File: src/rtl/jtag_fifo_pkg.sv
// rtl/jtag_fifo_pkg.sv - shared state encoding and default parameters for the JTAG shift-out sequencer
package jtag_fifo_pkg;

    localparam int c_DEF_DATA_WIDTH     = 8;
    localparam int c_DEF_RD_DEPTH_WIDTH = 9;
    localparam int c_DEF_CNT_WIDTH      = 8;

    typedef enum logic [1:0] {
        ST_IDLE = 2'd0,
        ST_HDR  = 2'd1,
        ST_DATA = 2'd2,
        ST_PAD  = 2'd3
    } jtag_state_e;

    function automatic int max_int(input int a, input int b);
        return (a > b) ? a : b;
    endfunction

endpackage

File: src/rtl/jtag_shift_out_seq_if.sv
// rtl/jtag_shift_out_seq_if.sv - FIFO read-side bundle between the sequencer and the read FIFO
// Signals: fifo_r_en (read strobe), fifo_rempty (empty flag),
//          fifo_rd_water_level (fill level), fifo_rdata (RAM data, one cycle after fifo_r_en).
// master: sequencer side; slave: FIFO side.
interface jtag_shift_out_seq_if
    import jtag_fifo_pkg::*;
#(
    parameter int c_DATA_WIDTH     = c_DEF_DATA_WIDTH,
    parameter int c_RD_DEPTH_WIDTH = c_DEF_RD_DEPTH_WIDTH
);
    logic                      fifo_r_en;
    logic                      fifo_rempty;
    logic [c_RD_DEPTH_WIDTH:0] fifo_rd_water_level;
    logic [c_DATA_WIDTH-1:0]   fifo_rdata;

    modport master (
        output fifo_r_en,
        input  fifo_rempty,
        input  fifo_rd_water_level,
        input  fifo_rdata
    );

    modport slave (
        input  fifo_r_en,
        output fifo_rempty,
        output fifo_rd_water_level,
        output fifo_rdata
    );
endinterface

File: src/rtl/jtag_shift_out_sreg.sv
// rtl/jtag_shift_out_sreg.sv - loadable LSB-first shift register with a shifted-bit counter
// Ports: clk/rst_n (async active-low), load/load_val (load wins over shift, clears counter),
//        shift (shift right, zero fill, count up), sout (bit 0), bit_cnt (bits shifted since load).
module jtag_shift_out_sreg #(
    parameter int c_WIDTH     = 8,
    parameter int c_CNT_WIDTH = 4
) (
    input  logic                   clk,
    input  logic                   rst_n,
    input  logic                   load,
    input  logic [c_WIDTH-1:0]     load_val,
    input  logic                   shift,
    output logic                   sout,
    output logic [c_CNT_WIDTH-1:0] bit_cnt
);
    logic [c_WIDTH-1:0]     data_q, data_d;
    logic [c_CNT_WIDTH-1:0] bit_cnt_q, bit_cnt_d;

    always_comb begin
        data_d    = data_q;
        bit_cnt_d = bit_cnt_q;
        if (load) begin
            data_d    = load_val;
            bit_cnt_d = '0;
        end else if (shift) begin
            data_d    = {1'b0, data_q[c_WIDTH-1:1]};
            // Free-running wrap is harmless: only HDR/DATA compare against it.
            bit_cnt_d = bit_cnt_q + c_CNT_WIDTH'(1);
        end
    end

    always_ff @(posedge clk or negedge rst_n) begin
        if (!rst_n) begin
            data_q    <= '0;
            bit_cnt_q <= '0;
        end else begin
            data_q    <= data_d;
            bit_cnt_q <= bit_cnt_d;
        end
    end

    assign sout    = data_q[0];
    assign bit_cnt = bit_cnt_q;
endmodule

File: src/rtl/jtag_shift_out_seq.sv
// rtl/jtag_shift_out_seq.sv - streams a count header then FIFO words out of TDO, LSB first
// Ports: rclk, rrst_n (async active-low), capture_dr/shift_dr/update_dr (TAP),
//        tdo (serial out), busy (not IDLE), underrun (sticky), fifo (FIFO read bundle, master).
module jtag_shift_out_seq
    import jtag_fifo_pkg::*;
#(
    parameter int c_DATA_WIDTH     = c_DEF_DATA_WIDTH,
    parameter int c_RD_DEPTH_WIDTH = c_DEF_RD_DEPTH_WIDTH,
    parameter int c_CNT_WIDTH      = c_DEF_CNT_WIDTH
) (
    input  logic rclk,
    input  logic rrst_n,
    input  logic capture_dr,
    input  logic shift_dr,
    input  logic update_dr,
    output logic tdo,
    output logic busy,
    output logic underrun,
    jtag_shift_out_seq_if.master fifo
);
    localparam int SW   = max_int(c_DATA_WIDTH, c_CNT_WIDTH);
    localparam int BCW  = $clog2(SW) + 1;
    localparam int CMPW = max_int(c_RD_DEPTH_WIDTH + 1, c_CNT_WIDTH);
    localparam logic [c_CNT_WIDTH-1:0] CNT_MAX = '1;

    jtag_state_e             state_q, state_d;
    logic [c_CNT_WIDTH-1:0]  remaining_q, remaining_d;
    logic [c_DATA_WIDTH-1:0] hold_q, hold_d;
    logic                    rd_pend_q, rd_pend_d;
    logic                    underrun_q, underrun_d;

    logic [CMPW-1:0]         wl_ext;
    logic [c_CNT_WIDTH-1:0]  burst_cnt;
    logic                    shift_en, hdr_last, data_last, rd_need;
    logic                    sreg_load, sreg_out;
    logic [SW-1:0]           sreg_val;
    logic [BCW-1:0]          bit_cnt;

    assign wl_ext    = CMPW'(fifo.fifo_rd_water_level);
    assign burst_cnt = (wl_ext > CMPW'(CNT_MAX)) ? CNT_MAX : c_CNT_WIDTH'(wl_ext);
    assign shift_en  = shift_dr && (state_q != ST_IDLE);
    assign hdr_last  = shift_en && (state_q == ST_HDR)  && (bit_cnt == BCW'(c_CNT_WIDTH - 1));
    assign data_last = shift_en && (state_q == ST_DATA) && (bit_cnt == BCW'(c_DATA_WIDTH - 1));

    // remaining counts words still to be moved into the shift register after the
    // one currently shifting. The next word is prefetched at the moment the current
    // one is loaded, so hold_q is always ready a full word-time ahead.
    always_comb begin
        state_d     = state_q;
        remaining_d = remaining_q;
        hold_d      = hold_q;
        underrun_d  = underrun_q;
        rd_need     = 1'b0;
        sreg_load   = 1'b0;
        sreg_val    = '0;

        if (rd_pend_q) begin
            hold_d = fifo.fifo_rdata;
        end

        if (capture_dr) begin
            state_d     = ST_HDR;
            sreg_load   = 1'b1;
            sreg_val    = SW'(burst_cnt);
            remaining_d = burst_cnt;
            rd_need     = (burst_cnt != '0);
        end else if (update_dr) begin
            state_d = ST_IDLE;
        end else if (hdr_last || data_last) begin
            sreg_load = 1'b1;
            if (remaining_q != '0) begin
                state_d     = ST_DATA;
                sreg_val    = SW'(hold_q);
                remaining_d = remaining_q - c_CNT_WIDTH'(1);
                rd_need     = (remaining_d != '0);
            end else begin
                state_d = ST_PAD;
            end
        end

        // A starved read still advances the burst; the missing word becomes zeros.
        if (rd_need && fifo.fifo_rempty) begin
            hold_d     = '0;
            underrun_d = 1'b1;
        end
    end

    assign rd_pend_d = fifo.fifo_r_en;

    always_ff @(posedge rclk or negedge rrst_n) begin
        if (!rrst_n) begin
            state_q     <= ST_IDLE;
            remaining_q <= '0;
            hold_q      <= '0;
            rd_pend_q   <= 1'b0;
            underrun_q  <= 1'b0;
        end else begin
            state_q     <= state_d;
            remaining_q <= remaining_d;
            hold_q      <= hold_d;
            rd_pend_q   <= rd_pend_d;
            underrun_q  <= underrun_d;
        end
    end

    jtag_shift_out_sreg #(
        .c_WIDTH     (SW),
        .c_CNT_WIDTH (BCW)
    ) u_sreg (
        .clk      (rclk),
        .rst_n    (rrst_n),
        .load     (sreg_load),
        .load_val (sreg_val),
        .shift    (shift_en),
        .sout     (sreg_out),
        .bit_cnt  (bit_cnt)
    );

    // Gated by reset so the strobe drops in the same cycle reset asserts.
    assign fifo.fifo_r_en = rrst_n && rd_need && !fifo.fifo_rempty;
    assign tdo            = sreg_out && (state_q != ST_IDLE);
    assign busy           = (state_q != ST_IDLE);
    assign underrun       = underrun_q;
endmodule

File: src/flat_wrapper.sv
// flat-port wrapper written by rule: the top's interface ports become plain ports
module jtag_shift_out_seq_flat import jtag_fifo_pkg::*;
#(
    parameter int c_DATA_WIDTH     = c_DEF_DATA_WIDTH,
    parameter int c_RD_DEPTH_WIDTH = c_DEF_RD_DEPTH_WIDTH,
    parameter int c_CNT_WIDTH      = c_DEF_CNT_WIDTH
)
  (rclk, rrst_n, capture_dr, shift_dr, update_dr, tdo, busy, underrun, fifo_fifo_r_en, fifo_fifo_rempty, fifo_fifo_rd_water_level, fifo_fifo_rdata);
  jtag_shift_out_seq_if #(.c_DATA_WIDTH(c_DATA_WIDTH), .c_RD_DEPTH_WIDTH(c_RD_DEPTH_WIDTH)) fifo_i ();
  input  logic rclk;
  input  logic rrst_n;
  input  logic capture_dr;
  input  logic shift_dr;
  input  logic update_dr;
  output logic tdo;
  output logic busy;
  output logic underrun;
  output wire logic [$bits(fifo_i.fifo_r_en)-1:0] fifo_fifo_r_en;
  input wire logic [$bits(fifo_i.fifo_rempty)-1:0] fifo_fifo_rempty;
  input wire logic [$bits(fifo_i.fifo_rd_water_level)-1:0] fifo_fifo_rd_water_level;
  input wire logic [$bits(fifo_i.fifo_rdata)-1:0] fifo_fifo_rdata;
  assign fifo_fifo_r_en = fifo_i.fifo_r_en;
  assign fifo_i.fifo_rempty = fifo_fifo_rempty;
  assign fifo_i.fifo_rd_water_level = fifo_fifo_rd_water_level;
  assign fifo_i.fifo_rdata = fifo_fifo_rdata;
  jtag_shift_out_seq #(.c_DATA_WIDTH(c_DATA_WIDTH), .c_RD_DEPTH_WIDTH(c_RD_DEPTH_WIDTH), .c_CNT_WIDTH(c_CNT_WIDTH)) u_core (.rclk(rclk), .rrst_n(rrst_n), .capture_dr(capture_dr), .shift_dr(shift_dr), .update_dr(update_dr), .tdo(tdo), .busy(busy), .underrun(underrun), .fifo(fifo_i));
endmodule
File: config.mk
export PLATFORM = ihp-sg13g2
export DESIGN_NAME = jtag_shift_out_seq_flat
export DESIGN_NICKNAME = d
export VERILOG_FILES = /design/src/rtl/jtag_fifo_pkg.sv /design/src/rtl/jtag_shift_out_seq_if.sv /design/src/rtl/jtag_shift_out_sreg.sv /design/src/rtl/jtag_shift_out_seq.sv /design/src/flat_wrapper.sv
export SDC_FILE = /design/constraint.sdc
export NUM_CORES = 1
export LEC_CHECK = 0
export BUFFER_PORTS_ARGS = -buffer_cell sg13g2_buf_2
export CORE_MARGIN = 20
export CORE_UTILIZATION = 44
export CTS_CLUSTER_SIZE = 8
export DETAILED_ROUTE_END_ITERATION = 7
export PLACE_DENSITY = 0.65
export SETUP_SLACK_MARGIN = 0.02
export SLEW_MARGIN = 15
export SYNTH_ARGS = -nofsm -noshare
export SYNTH_HDL_FRONTEND = slang
export SYNTH_SLANG_ARGS = --single-unit
File: constraint.sdc
create_clock -name rclk -period 1.4 [get_ports rclk]
set_input_delay 0.21 -clock rclk [delete_from_list [all_inputs] [get_ports rclk]]
set_output_delay 0.21 -clock rclk [all_outputs]
set_load 0.05 [all_outputs]
* Word level (Yosys, flattened, before mapping)
Index checks and enable logic that the tools add are counted.
Operators by class: $add $sub $neg 2, order comparisons 1, eq/ne operators 4, mux-type cells 26, reductions and logical operators 21
Operators with widths (count):
- $mux 8 | 13
- $reduce_bool 8->1 | 3
- $gt 10x8->1 const B | 1
- $reduce_bool 2->1 | 5
- $logic_and 1x1->1 | 9
- $mux 1 | 8
- $mux 4 | 2
- $sub 8x1->8 const B | 1
- $mux 2 | 3
- $add 4x1->4 const B | 1
- $eq 4x3->1 const B | 1
- $reduce_and 3->1 | 1
- $reduce_bool 3->1 | 1
- $eq 2x1->1 const B | 1
- $eq 2x2->1 const B | 1
- $ne 2x2->1 const B | 1
- $logic_not 1->1 | 1
- $logic_or 1x1->1 | 1
Storage, ports and cells: register bits 32, bits of input ports 24, output and inout bits 4, word-level logic and storage cells 61

* Longest topological paths before layout
Gate-level depths: netlist of run 1.
depth in word-level cells 10, mapped depth 6, gate-level depth less buffers 5

* Cells and area by module
From an unflattened synthesis of run 1, not the netlist that was laid out.
Second synthesis, totals: cell total of the unflattened synthesis 208, area total of the unflattened synthesis 3356.6 µm²
Modules (own cells, without submodules):
- jtag_shift_out_seq | instances 1, cells an instance 150, area each 2304.2 µm², sequential area each 979.8 µm²
- jtag_shift_out_sreg | instances 1, cells an instance 58, area each 1052.4 µm², sequential area each 587.9 µm²

* Least setup slack after synthesis of run 1
No wires, ideal clock.
path kind register -> register, from reg u_core.u_sreg.bit_cnt_q[0], in the netlist u_core.u_sreg.bit_cnt[0], to reg u_core.rd_pend_q, library setup time 254 ps, arrival time 1087 ps, data required time 1146 ps, slack 58 ps, stages on the path, launching flop included 6, path buffers 1, period minus slack after synthesis 1342 ps, cell sequence dfrbpq_1 -> and3_1 -> and3_1 -> buf_1 -> nand3_1 -> a21oi_1
Between the ends: longest elaborated chain between the ends 8, elaborated cells between the ends (all ways) 9, classes of those cells eq/ne (1); mux (3); reduce/logical (5)
RTL lines:
- from (decl) | line jtag_shift_out_sreg.sv:17 | logic [c_CNT_WIDTH-1:0] bit_cnt_q, bit_cnt_d;
- from (signal assigned) | line jtag_shift_out_sreg.sv:38 | bit_cnt_q <= bit_cnt_d;
- $eq 4x3->1 * | line jtag_shift_out_seq.sv:42, jtag_shift_out_seq.sv:43
- $logic_and 1x1->1, on equally long branches | line jtag_shift_out_seq.sv:42, jtag_shift_out_seq.sv:43
- $logic_or 1x1->1 * | line jtag_shift_out_seq.sv:69 | end else if (hdr_last || data_last) begin
- $mux 1 * | line jtag_shift_out_seq.sv:69
- $mux 1 * | line jtag_shift_out_seq.sv:67 | end else if (update_dr) begin
- $mux 1 * | line jtag_shift_out_seq.sv:61 | if (capture_dr) begin
- $logic_and 1x1->1 * (2 in series) | line jtag_shift_out_seq.sv:120 | assign fifo.fifo_r_en = rrst_n && rd_need && !fifo.fifo_rempty;
- net fifo_fifo_r_en | line flat_wrapper.sv:18 | output wire logic [$bits(fifo_i.fifo_r_en)-1:0] fifo_fifo_r_en;
- to (signal assigned) | line jtag_shift_out_seq.sv:101 | rd_pend_q <= rd_pend_d;
- to (decl) | line jtag_shift_out_seq.sv:29 | logic rd_pend_q, rd_pend_d;
Mark *: on every way through the listed nets, which the timed path passes. The rest lies on a longest branch. A chain may end at the register's enable or synchronous reset.

* Worst setup path in the final report of run 1
from reg u_core.u_sreg.bit_cnt_q[0], in the netlist u_core.u_sreg.bit_cnt[0], to reg u_core.u_sreg.data_q[4]
Between the ends: longest elaborated chain between the ends 7, elaborated cells between the ends (all ways) 12, classes of those cells eq/ne (1); mux (7); reduce/logical (4)
RTL lines:
- $eq 4x3->1 * | line jtag_shift_out_seq.sv:42, jtag_shift_out_seq.sv:43
- $logic_and 1x1->1, on equally long branches | line jtag_shift_out_seq.sv:42, jtag_shift_out_seq.sv:43
- $logic_or 1x1->1 * | line jtag_shift_out_seq.sv:69
- $mux 8 / $mux 1 (equally long branches) | line jtag_shift_out_seq.sv:69
- $mux 8 / $mux 1 (equally long branches) | line jtag_shift_out_seq.sv:67
- $mux 8 / $mux 1 (equally long branches) | line jtag_shift_out_seq.sv:61
- $mux 8 / $reduce_bool 2->1 (equally long branches)
- to (signal assigned) | line jtag_shift_out_sreg.sv:37 | data_q <= data_d;
- to (decl) | line jtag_shift_out_sreg.sv:16 | logic [c_WIDTH-1:0] data_q, data_d;
Mark *: on every way between the ends. The rest lies on a longest branch, timed or not.

==> results.tsv, run 1 <==
stage	metric	value	unit
worst_setup_path	crit path max fanout	5	
min_path	Hold Crit Class	in -> reg	
floorplanning	Core Area	0.006706	mm^2
floorplanning	initial core utilization	47.38	%
placement	DP HPWL	4.844	mm
routing	drt drc	0	
worst_setup_path	CP required	1480	ps
logic_synthesis	Commonest cells post-synth	dfrbpq_1 (32), a21oi_1 (28), nor2_1 (28)	
worst_setup_path	WS Path Type	reg -> reg	
timing	Final Cycle Share	95.60	%
worst_setup_path	Worst EP arrival	1420	ps
timing	final setup fails	0	
pwr	P_sw	0.3515	mW
logic_synthesis	#FFs+latches synth	32	
pwr	register share of total power	67.4	%
worst_setup_path	critical path's slowest cell	nor4_2	
global_route	GRT Max-Usage Layer	Metal2	
routing	DR WL/cell	23.67	um
clock_network	Clk Latency, worst-skew pair	220	ps
pwr	VDD IR-drop max	3.664	mV
outcome	status	completed	
timing	Final Skew	5.507	ps
global_route	GRT Overall Usage	5.782	%
worst_setup_path	startpoint types	flop	
clock_network	TritonCTS buffer count	9	
final_layout	end-of-flow core utilization	55.76	%
worst_setup_path	crit-path leading delay family	simple AND/OR/NAND/NOR gates	
routing	WL Metal4	172	um
timing	worst-margin pin slew	224.6	ps
routing	initial detailed-routing violation count	50	
worst_setup_path	CP peak stage delay	260	ps
logic_synthesis	Cells after Synth	209	
global_route	Metal4 GRT Util	0.06001	%
logic_synthesis	Seq/Total Area, Yosys	49.34	%
logic_synthesis	top-count cell post-synth	dfrbpq_1	
clock_network	Root Buffer	buf_4	
timing	Rel. slew slack	91.04	%
global_route	first-pass GRT wire length	10.05	mm
timing	Max Freq	0.7472	GHz
logic_synthesis	post-synth top area share	49.34	%
logic_synthesis	largest cells by area after synthesis	dfrbpq_1 (49%), a21oi_1 (8.0%), o21ai_1 (6.6%)	
final_layout	proportion of layout cells with a drive suffix above 1	20.15	%
logic_synthesis	distinct cell type count after synthesis	31	
global_route	pin count of the biggest net entering global routing	9	
global_route	vias in the first global route	1672	
global_route	GR Layer Usage Metal3	9.072	%
timing	max-fanout violation count	0	
pwr	Sw Ratio	18.05	%
final_layout	Final nets	289	
logic_synthesis	synth warn	1	
clock_network	clock-pin slew on the worst setup and hold paths	40	ps
routing	drt via density	5.886	
routing	routed wire length	6.225	mm
pwr	PwrDens	520.7	mW/mm^2
worst_setup_path	critical path cell sequence	buf_1, nand3_1, nor4_2, buf_1, nand3_1, buf_4, o21ai_1	
clock_network	H-tree depth	3	
pwr	Clock power frac	23.0	%
pwr	Gate power share	9.6	%
placement	DP Worst Slack	127.9	ps
logic_synthesis	cell taking the most area after synthesis	dfrbpq_1	
clock_network	Max clock buf depth	2	
routing	Metal3 wire len	2.696	mm
timing	final setup margin	61.59	ps
timing	Slew Limit Fails	0	
floorplanning	number of I/O pins	28	
worst_setup_path	WP buf/inv	3	
logic_synthesis	prevailing post-synth register cell	dfrbpq_1	
timing	Final Hold Vio Count	0	
logic_synthesis	cell area after synthesis	0.003177	mm^2
pwr	Pint	1.595	mW
pwr	LEAKAGE	198.4	nW
clock_network	CTS tree	done	
logic_synthesis	Synth Area per Inst	15.20	um^2
logic_synthesis	post-synth net total	233	
floorplanning	Die X	125.0	um
clock_network	CTS sink count	32	
global_route	initial antenna violation count	0	
global_route	Metal2 GRT Util	14.70	%
final_layout	synth-to-layout area growth	17.70	%
placement	GP Congestion	0.4799	
floorplanning	die height	125.0	um
timing	crit path time final	1338	ps
final_layout	Antenna Cells	0	
routing	Vias	1548	
routing	Metal2 wire length	3.356	mm
floorplanning	Placement Rows	21	
placement	port buffer count	27	
pwr	Final Power	1.947	mW
floorplanning	TAP cells	0	
flow_run	Max-cap violations	0	
floorplanning	die area	0.01562	mm^2
global_route	total congestion overflow	0	
routing	DR pass1 iterations	4	
routing	Routed Antenna Nets	0	
worst_setup_path	CP endpoint kind	flop	
==> through the flow <==
stage / std cells / hold slack (ps) / setup TNS (ps) / instance area [um^2]
2_1_floorplan: 209 / 268.1 / 0 / 3177
3_3_place_gp: 246 / 287.2 / 0 / 3485
3_5_place_dp: 246 / 297.2 / 0 / 3485
4_1_cts: 258 / 155.9 / 0 / 3680
5_1_grt: 263 / 156.8 / -1.961 / 3739
6_report: 263 / 167.9 / 0 / 3739
==> logic make-up (layout without fill, tap and decap cells) <==
kind of cell    count (synthesis)  count (layout)  synth area share, %
simple gates                   91              91                25.59
flops                          32              32                49.34
buf+inv                        21              75                4.283
xor+xnor                        4               4                1.828
compound gates                 59              59                17.82
mux                             2               2                1.142
==> worst reg2reg max path, delay by kind of cell (launching register included) <==
family	cells	stage delay, ps
and+or+nand+nor	3	540
AOI/OAI and AO/OA	1	90
buffers and inverters	3	370
DFF	1	200
==> state kept, by name, summed over array words and instances (netlist names) <==
register and cells:
u_core.state_q 2, u_core.u_sreg.bit_cnt 4, u_core.u_sreg.data_q 8, u_core.rd_pend_q 1
u_core.hold_q 8, u_core.remaining_q 8, u_core.underrun 1
==> timing repair <==
item / 4_1_cts / 5_1_grt
setup buffers: 3 / 5
hold buffers: 0 / 0
resized for setup: 6 / 6
pin swaps: 4 / 5
endpoints found under the setup margin: 1 / 5
==> layout by cell type, fill, tap and decap left out <==
cell type and count:
a21o_1 1, a21oi_1 27, a21oi_2 3, a221oi_1 2, a22oi_1 3, and2_1 5
and3_1 3, and4_1 1, buf_1 23, buf_2 26, buf_4 11, buf_8 1
dfrbpq_1 25, dfrbpq_2 7, inv_1 14, mux2_1 2, nand2_1 8, nand2b_1 2
nand3_1 10, nand4_1 3, nor2_1 28, nor2b_1 10, nor2b_2 1, nor3_1 6
nor3_2 1, nor4_1 1, nor4_2 2, o21ai_1 23, or2_1 7, or2_2 1
or3_1 1, or4_1 1, xnor2_1 1, xor2_1 3
==> final cells by class <==
type / instances / area [um^2]
Clock buffer: 9 / 130.6
Fill cell: 407 / 2967
Inverter: 14 / 76.20
Multi-Input combinational cell: 156 / 1497
Sequential cell: 32 / 1580
Timing Repair Buffer: 52 / 455.4
==> power groups by stage <==
stage               logic, mW  registers, mW  clock network [mW]
global placement        0.175           1.32                   0
global route            0.210           1.32               0.495
CTS                     0.181           1.31               0.466
finish                  0.187           1.31               0.447
floorplan               0.106           1.31                   0
detailed placement      0.176           1.32                   0
==> metal layers <==
metal | vias to the layer above | part of all wire, %
Metal1 | 856 | -
Metal2 | 666 | 54
Metal3 | 26 | 43
Metal4 | 0 | 2.8
Metal5 | - | 0
==> worst paths after layout <==
path | startpoint | to | slack [ps] | cells after the start
setup / recovery | u_core.u_sreg.bit_cnt[0]$_DFFE_PN0P_ | u_core.u_sreg.data_q[4]$_DFFE_PN0P_ | 60 | 7
hold / removal | fifo_fifo_rdata[1] | u_core.hold_q[1]$_DFFE_PN0P_ | 170 | 3
setup reg to reg | u_core.u_sreg.bit_cnt[0]$_DFFE_PN0P_ | u_core.u_sreg.data_q[4]$_DFFE_PN0P_ | 60 | 7
hold reg to reg | u_core.hold_q[0]$_DFFE_PN0P_ | u_core.u_sreg.data_q[0]$_DFFE_PN0P_ | 300 | 2
max in group asynchronous | rrst_n | u_core.u_sreg.bit_cnt[1]$_DFFE_PN0P_ | 700 | 3
min in group asynchronous | rrst_n | u_core.u_sreg.data_q[2]$_DFFE_PN0P_ | 220 | 1
No activity file was read; power rests on OpenSTA's default activity.
==> run 2: changes to the inputs <==
Settings changed: ABC_AREA set to 1, CORE_MARGIN 20 to not set.
==> run 2 against run 1 <==
The flow now finishes with violations (setup timing). Final cell count increased by 9.5%. Combinational power rose by 39%. Count of clock-buffer cells in the layout did not move. Flip-flop and latch count unchanged. Power is 6.3% higher. Via count is 4.7% higher. Worst hold slack worse by 37 ps. Critical path type is now reg -> out.
==> results.tsv, run 2 <==
stage	metric	value	unit
outcome	status	complete, but fails checks	
outcome	violated checks	setup timing	
timing	Final Skew	2.225	ps
pwr	Sw Ratio	18.78	%
logic_synthesis	cell taking the most area after synthesis	dfrbpq_1	
flow_run	Max-cap violations	0	
global_route	first-pass GRT wire length	9.921	mm
placement	port buffer count	27	
global_route	GRT Overall Usage	6.444	%
routing	Routed Antenna Nets	0	
logic_synthesis	synth warn	1	
timing	setup tns final	-74.23	ps
pwr	P_sw	0.3889	mW
min_path	hold depth	2	
final_layout	proportion of layout cells with a drive suffix above 1	24.31	%
routing	routed wire length	6.031	mm
floorplanning	TAP cells	0	
pwr	Pint	1.681	mW
pwr	PwrDens	544.7	mW/mm^2
worst_setup_path	crit-path leading delay family	simple AND/OR/NAND/NOR gates	
logic_synthesis	Commonest cells post-synth	a21oi_1 (38), dfrbpq_1 (32), nand2_1 (32)	
final_layout	Final Cell Area	0.003801	mm^2
clock_network	CTS tree	done	
logic_synthesis	top-count cell post-synth	a21oi_1	
logic_synthesis	distinct cell type count after synthesis	24	
clock_network	CTS sink count	32	
worst_setup_path	Worst EP arrival	1250	ps
clock_network	Max clock buf depth	2	
timing	hold_ws	131.1	ps
final_layout	Cell Count, Final, Fillers Out	288	
floorplanning	initial core utilization	45.14	%
clock_network	TritonCTS buffer count	9	
floorplanning	Placement Rows	22	
routing	Metal2 wire length	3.210	mm
timing	worst-margin pin slew	272.6	ps
placement	DP Worst Slack	101.6	ps
routing	Vias	1620	
worst_setup_path	FF-to-FF path depth	16	
final_layout	Antenna Cells	0	
routing	top layer reached by signal wires	Metal4	
final_layout	# fillers	429	
logic_synthesis	post-synth net total	244	
timing	unrepaired setup endpoints after global routing	yes	
final_layout	top flop regs	u_core.hold_q x8, u_core.remaining_q x8, u_core.u_sreg.data_q x8	
min_path	Hold Crit Class	in -> reg	
pwr	LEAKAGE	215.3	nW
global_route	vias in the first global route	1741	
logic_synthesis	cell area after synthesis	0.003172	mm^2
placement	GP Congestion	0.5000	
routing	drt via density	5.625	
worst_setup_path	critical path's slowest cell	dfrbpq_2	
worst_setup_path	startpoint types	flop	
final_layout	commonest non-fill, non-tap cell in the layout	a21oi_1	
floorplanning	number of I/O pins	28	
worst_setup_path	WS Path Type	reg -> out	
worst_setup_path	crit path max fanout	3	
timing	crit path time final	1462	ps
logic_synthesis	#FFs+latches synth	32	
final_layout	end-of-flow core utilization	54.11	%
routing	drt drc	0	
pwr	VDD IR-drop max	5.608	mV
pwr	register share of total power	66.4	%
global_route	initial antenna violation count	0	
floorplanning	die area	0.01438	mm^2
global_route	pin count of the biggest net entering global routing	9	
worst_setup_path	CP peak stage delay	190	ps
worst_setup_path	most frequent CP cell	nand2_2	
worst_setup_path	CP endpoint kind	primary output	
clock_network	clock-pin slew on the worst setup and hold paths	40	ps
worst_setup_path	R2R Path Start	u_core.remaining_q[2]$_DFFE_PN0P_	
worst_setup_path	critical path cell sequence	nor2_2, nand2_2, nor2b_2, nand3_1, buf_2, nand2_2, nor2b_2, nand2_2, nand2_2, nand2_2, nor2_2, buf_8	
clock_network	Root Buffer	buf_4	
clock_network	hold_buf cts	0	
timing	final setup fails	2	
timing	Final Cycle Share	104.5	%
routing	DR pass1 iterations	4	
logic_synthesis	post-synth top area share	49.43	%
logic_synthesis	Synth Area per Inst	14.42	um^2
logic_synthesis	Seq/Total Area, Yosys	49.43	%
placement	placed insts	264	
floorplanning	Die X	119.9	um
worst_setup_path	r2r setup slk	-10	ps
clock_network	H-tree depth	3	
timing	Max Freq	0.6838	GHz
timing	Slew Limit Fails	0	
timing	Final Hold Vio Count	0	
timing	final setup margin	-62.41	ps
final_layout	commonest cells after routing, fill and taps aside	a21oi_1 (38), buf_2 (32), nand2_1 (31), buf_1 (31), dfrbpq_1 (27)	
global_route	total congestion overflow	0	
pwr	Gate power share	12.5	%
min_path	Hold Crit Start	update_dr	
placement	placed standard-cell area	0.003518	mm^2
worst_setup_path	Crit Reg-Reg Endpoint	u_core.rd_pend_q$_DFF_PN0_	
routing	WL Metal4	161	um
final_layout	Final nets	314	
pwr	Final Power	2.070	mW
timing	Rel. slew slack	89.13	%
min_path	WHS Endpoint	u_core.state_q[1]$_DFFE_PN0P_	
floorplanning	Core Area	0.007025	mm^2
worst_setup_path	WP buf/inv	2	
routing	initial detailed-routing violation count	85	
pwr	Clock power frac	21.1	%
logic_synthesis	prevailing post-synth register cell	dfrbpq_1	
worst_setup_path	CP required	1190	ps
placement	DP HPWL	4.531	mm
routing	Metal3 wire len	2.659	mm
logic_synthesis	Cells after Synth	220	
final_layout	synth-to-layout area growth	19.85	%
timing	max-fanout violation count	0	
clock_network	Clk Latency, worst-skew pair	220	ps
routing	DR WL/cell	20.94	um
floorplanning	die height	119.9	um
logic_synthesis	largest cells by area after synthesis	dfrbpq_1 (49%), a21oi_1 (11%), nand2_1 (7.3%)	
run 2: how the worst max path moves through the flow:
stage,from,cells after the start,endpoint,slack (ps)
global route,u_core.remaining_q[2]$_DFFE_PN0P_,12,fifo_fifo_r_en,-170
global placement,shift_dr,11,fifo_fifo_r_en,130
finish,u_core.remaining_q[2]$_DFFE_PN0P_,12,fifo_fifo_r_en,-60
detailed placement,u_core.remaining_q[3]$_DFFE_PN0P_,10,fifo_fifo_r_en,100
floorplan,u_core.u_sreg.bit_cnt[0]$_DFFE_PN0P_,10,fifo_fifo_r_en,70
CTS,u_core.remaining_q[1]$_DFFE_PN0P_,10,fifo_fifo_r_en,-20
run 2: area by class of cell:
class / count / area [um^2] / area share (%)
clock buffers: 9 / 130.6 / 3.437
inverters: 27 / 154.2 / 4.057
multi-input cells: 156 / 1401 / 36.85
flip-flops and latches: 32 / 1577 / 41.48
repair buffers: 64 / 538.9 / 14.18
run 2: logic make-up (layout without fill, tap and decap cells):
kind of cell / count (synthesis) / after routing / share of synthesized area [%]
AOI/OAI and AO/OA: 61 / 61 / 17.62
and+or+nand+nor: 91 / 91 / 24.37
buffers and inverters: 32 / 100 / 6.751
DFF: 32 / 32 / 49.43
xor gates and xnor gates: 4 / 4 / 1.831
run 2: layer usage:
layer / vias to the layer above / GRT usage, %
Metal5: - / 0
Metal4: 0 / 0.2995
Metal3: 29 / 10.02
Metal2: 708 / 16.24
Metal1: 883 / -
run 2: worst register-to-register path, stage by stage (launching register included):
cell and delay (ps):
dfrbpq_2 190, nor2_2 80, nand2_2 70, nor2b_2 70, nand3_1 130, buf_2 120, nand2_2 50, nor2b_2 40
nand2_2 30, nand2_2 60, nand2_2 50, nor2_2 50, buf_2 80, buf_2 70, buf_1 70, buf_2 80
buf_1 70
run 2: timing repair:
item	in CTS	in global routing
setup endpoints to repair	1	2
setup buffers	13	3
pin swaps	8	5
resized for setup	9	6
run 2: power groups by stage:
stage | Clock, mW | Combinational [mW] | Sequential (mW)
detailed placement | 0 | 0.241 | 1.38
CTS | 0.450 | 0.252 | 1.38
global route | 0.490 | 0.297 | 1.38
global placement | 0 | 0.238 | 1.38
finish | 0.436 | 0.259 | 1.37
floorplan | 0 | 0.157 | 1.38
==> run 3: changes to the inputs <==
Settings changed: CELL_PAD_IN_SITES_DETAIL_PLACEMENT set to 0, CELL_PAD_IN_SITES_GLOBAL_PLACEMENT set to 1, PLACE_DENSITY 0.65 to not set, PLACE_DENSITY_LB_ADDON set to 0.1.
==> run 3 against run 2 <==
The flow still finishes with violations (setup timing). Worst hold slack improved by 4.6 ps. Via count rose by 7.7%. Non-clock buffer count rose by 20. Worst setup slack improved by 26 ps. Utilization rose by 3.0 points. Die area did not move. Combinational power rose by 6%. Largest cell class unchanged.
==> results.tsv, run 3 (synthesis results as in run 2) <==
stage	metric	value	unit
outcome	status	complete, but fails checks	
outcome	violated checks	setup timing	
timing	Slew Limit Fails	0	
global_route	initial antenna violation count	0	
worst_setup_path	Worst EP arrival	1230	ps
final_layout	commonest cells after routing, fill and taps aside	buf_1 (51), a21oi_1 (38), nand2_1 (30)	
routing	initial detailed-routing violation count	117	
placement	placed insts	265	
worst_setup_path	CP endpoint kind	primary output	
pwr	LEAKAGE	206.1	nW
placement	DP HPWL	4.451	mm
floorplanning	Placement Rows	22	
worst_setup_path	most frequent CP cell	nand2_2	
final_layout	end-of-flow core utilization	57.13	%
routing	drt drc	0	
timing	max-fanout violation count	0	
timing	final setup margin	-36.79	ps
final_layout	Final nets	334	
pwr	VDD IR-drop max	4.358	mV
global_route	GRT Overall Usage	6.653	%
timing	worst-margin pin slew	233.3	ps
final_layout	Multi-input gate area	0.001415	mm^2
timing	Final Hold Vio Count	0	
floorplanning	initial core utilization	45.14	%
floorplanning	number of I/O pins	28	
pwr	PwrDens	520.1	mW/mm^2
floorplanning	Core Area	0.007025	mm^2
timing	Rel. slew slack	90.70	%
clock_network	Root Buffer	buf_4	
routing	Vias	1745	
worst_setup_path	CP required	1190	ps
worst_setup_path	startpoint types	flop	
routing	routed wire length	6.165	mm
clock_network	CTS tree	done	
placement	port buffer count	27	
routing	DR WL/cell	20.02	um
final_layout	area occupied by registers	0.001580	mm^2
worst_setup_path	CP peak stage delay	190	ps
worst_setup_path	critical path cell sequence	nor2_2, nand2_2, nor2b_2, nand3_1, buf_1, nand3_1, nand2_2, nand2_2, nand2_2, nor2_2, buf_8	
final_layout	# fillers	418	
worst_setup_path	critical path's slowest cell	dfrbpq_2	
timing	crit path time final	1437	ps
placement	GP Congestion	0.4750	
floorplanning	die area	0.01438	mm^2
global_route	first-pass GRT wire length	10.46	mm
clock_network	Max clock buf depth	2	
floorplanning	TAP cells	0	
global_route	total congestion overflow	0	
final_layout	Cell Count, Final, Fillers Out	308	
pwr	Final Power	2.087	mW
routing	drt via density	5.666	
final_layout	synth-to-layout area growth	26.54	%
clock_network	clock-pin slew on the worst setup and hold paths	40	ps
worst_setup_path	crit path max fanout	3	
timing	Max Freq	0.6960	GHz
final_layout	Antenna Cells	0	
global_route	vias in the first global route	1795	
clock_network	TritonCTS buffer count	9	
timing	Final Skew	4.130	ps
routing	Routed Antenna Nets	0	
timing	Final Cycle Share	102.6	%
floorplanning	Die X	119.9	um
clock_network	H-tree depth	3	
routing	DR pass1 iterations	4	
final_layout	top flop regs	u_core.hold_q x8, u_core.remaining_q x8, u_core.u_sreg.data_q x8	
final_layout	commonest non-fill, non-tap cell in the layout	buf_1	
min_path	Hold Crit Class	in -> reg	
final_layout	proportion of layout cells with a drive suffix above 1	25.65	%
timing	unrepaired setup endpoints after global routing	yes	
clock_network	CTS sink count	32	
global_route	pin count of the biggest net entering global routing	9	
timing	final setup fails	1	
worst_setup_path	WS Path Type	reg -> out	
floorplanning	die height	119.9	um
clock_network	Clk Latency, worst-skew pair	220	ps
flow_run	Max-cap violations	0	
## run 3: changes by cell type in the layout (fill, tap and decap cells not counted), moves of 3 or more
| cell | before | now |
|---|---|---|
| buf_1 | 31 | 51 |
| buf_2 | 32 | 29 |
| buf_8 | 1 | 4 |
| inv_1 | 23 | 20 |
| inv_2 | 4 | 7 |
| nor2_1 | 21 | 18 |
| nor2_2 | 5 | 8 |
## run 3: stage by stage
stage,worst slack [ps],setup TNS (ps),hold WS [ps],cell area (um^2)
4_1_cts,-10.77,-20.02,129.9,4008
6_report,-36.79,-36.79,135.7,4013
3_3_place_gp,112.6,0,284.3,3525
5_1_grt,-159.3,-300.9,123.0,4013
2_1_floorplan,67.01,0,268.1,3172
3_5_place_dp,90.83,0,283.4,3525
## run 3: repair_timing
item / CTS / global route
cloned: 0 / 0
pin swaps: 10 / 8
gates resized for setup: 16 / 12
setup buffers: 40 / 5
hold buffers: 0 / 0
endpoints found under the setup margin: 1 / 29
## run 3: power by group
| group | internal, mW | switching [mW] | total (mW) |
|---|---|---|---|
| logic | 0.119 | 0.155 | 0.274 |
| registers | 1.34 | 0.0336 | 1.37 |
| clock network | 0.234 | 0.205 | 0.439 |
| total | 1.69 | 0.393 | 2.09 |
## run 3: cell type report
class	instances	share of cell area, %
multi-input cells	156	35.26
flip-flops and latches	32	39.38
clock buffers	9	3.255
repair buffers	84	18.13
inverters	27	3.978
## run 3: path summary, 6_finish.rpt
path,start,to,slack [ps],cells past startpoint
worst max-delay path,u_core.remaining_q[2]$_DFFE_PN0P_,fifo_fifo_r_en,-40,11
worst min-delay path,update_dr,u_core.state_q[1]$_DFFE_PN0P_,140,2
worst max register to register,u_core.remaining_q[2]$_DFFE_PN0P_,u_core.state_q[0]$_DFFE_PN0P_,0,16
worst min register to register,u_core.u_sreg.bit_cnt[0]$_DFFE_PN0P_,u_core.u_sreg.bit_cnt[0]$_DFFE_PN0P_,290,1
max in group asynchronous,rrst_n,u_core.remaining_q[3]$_DFFE_PN0P_,870,2
min in group asynchronous,rrst_n,u_core.u_sreg.data_q[7]$_DFFE_PN0P_,230,1
## run 3: routing by layer
| layer | track usage, % | wire length [um] |
|---|---|---|
| Metal2 | 16.67 | 2953 |
| Metal3 | 10.42 | 2909 |
| Metal4 | 0.2995 | 302 |
| Metal5 | 0 | 0 |
## run 3: critical path, delay by kind of cell, from the launching register on
| kind | cells | cell delay, ps |
|---|---|---|
| DFF | 1 | 190 |
| and+or+nand+nor | 9 | 610 |
| buffers and inverters | 2 | 210 |
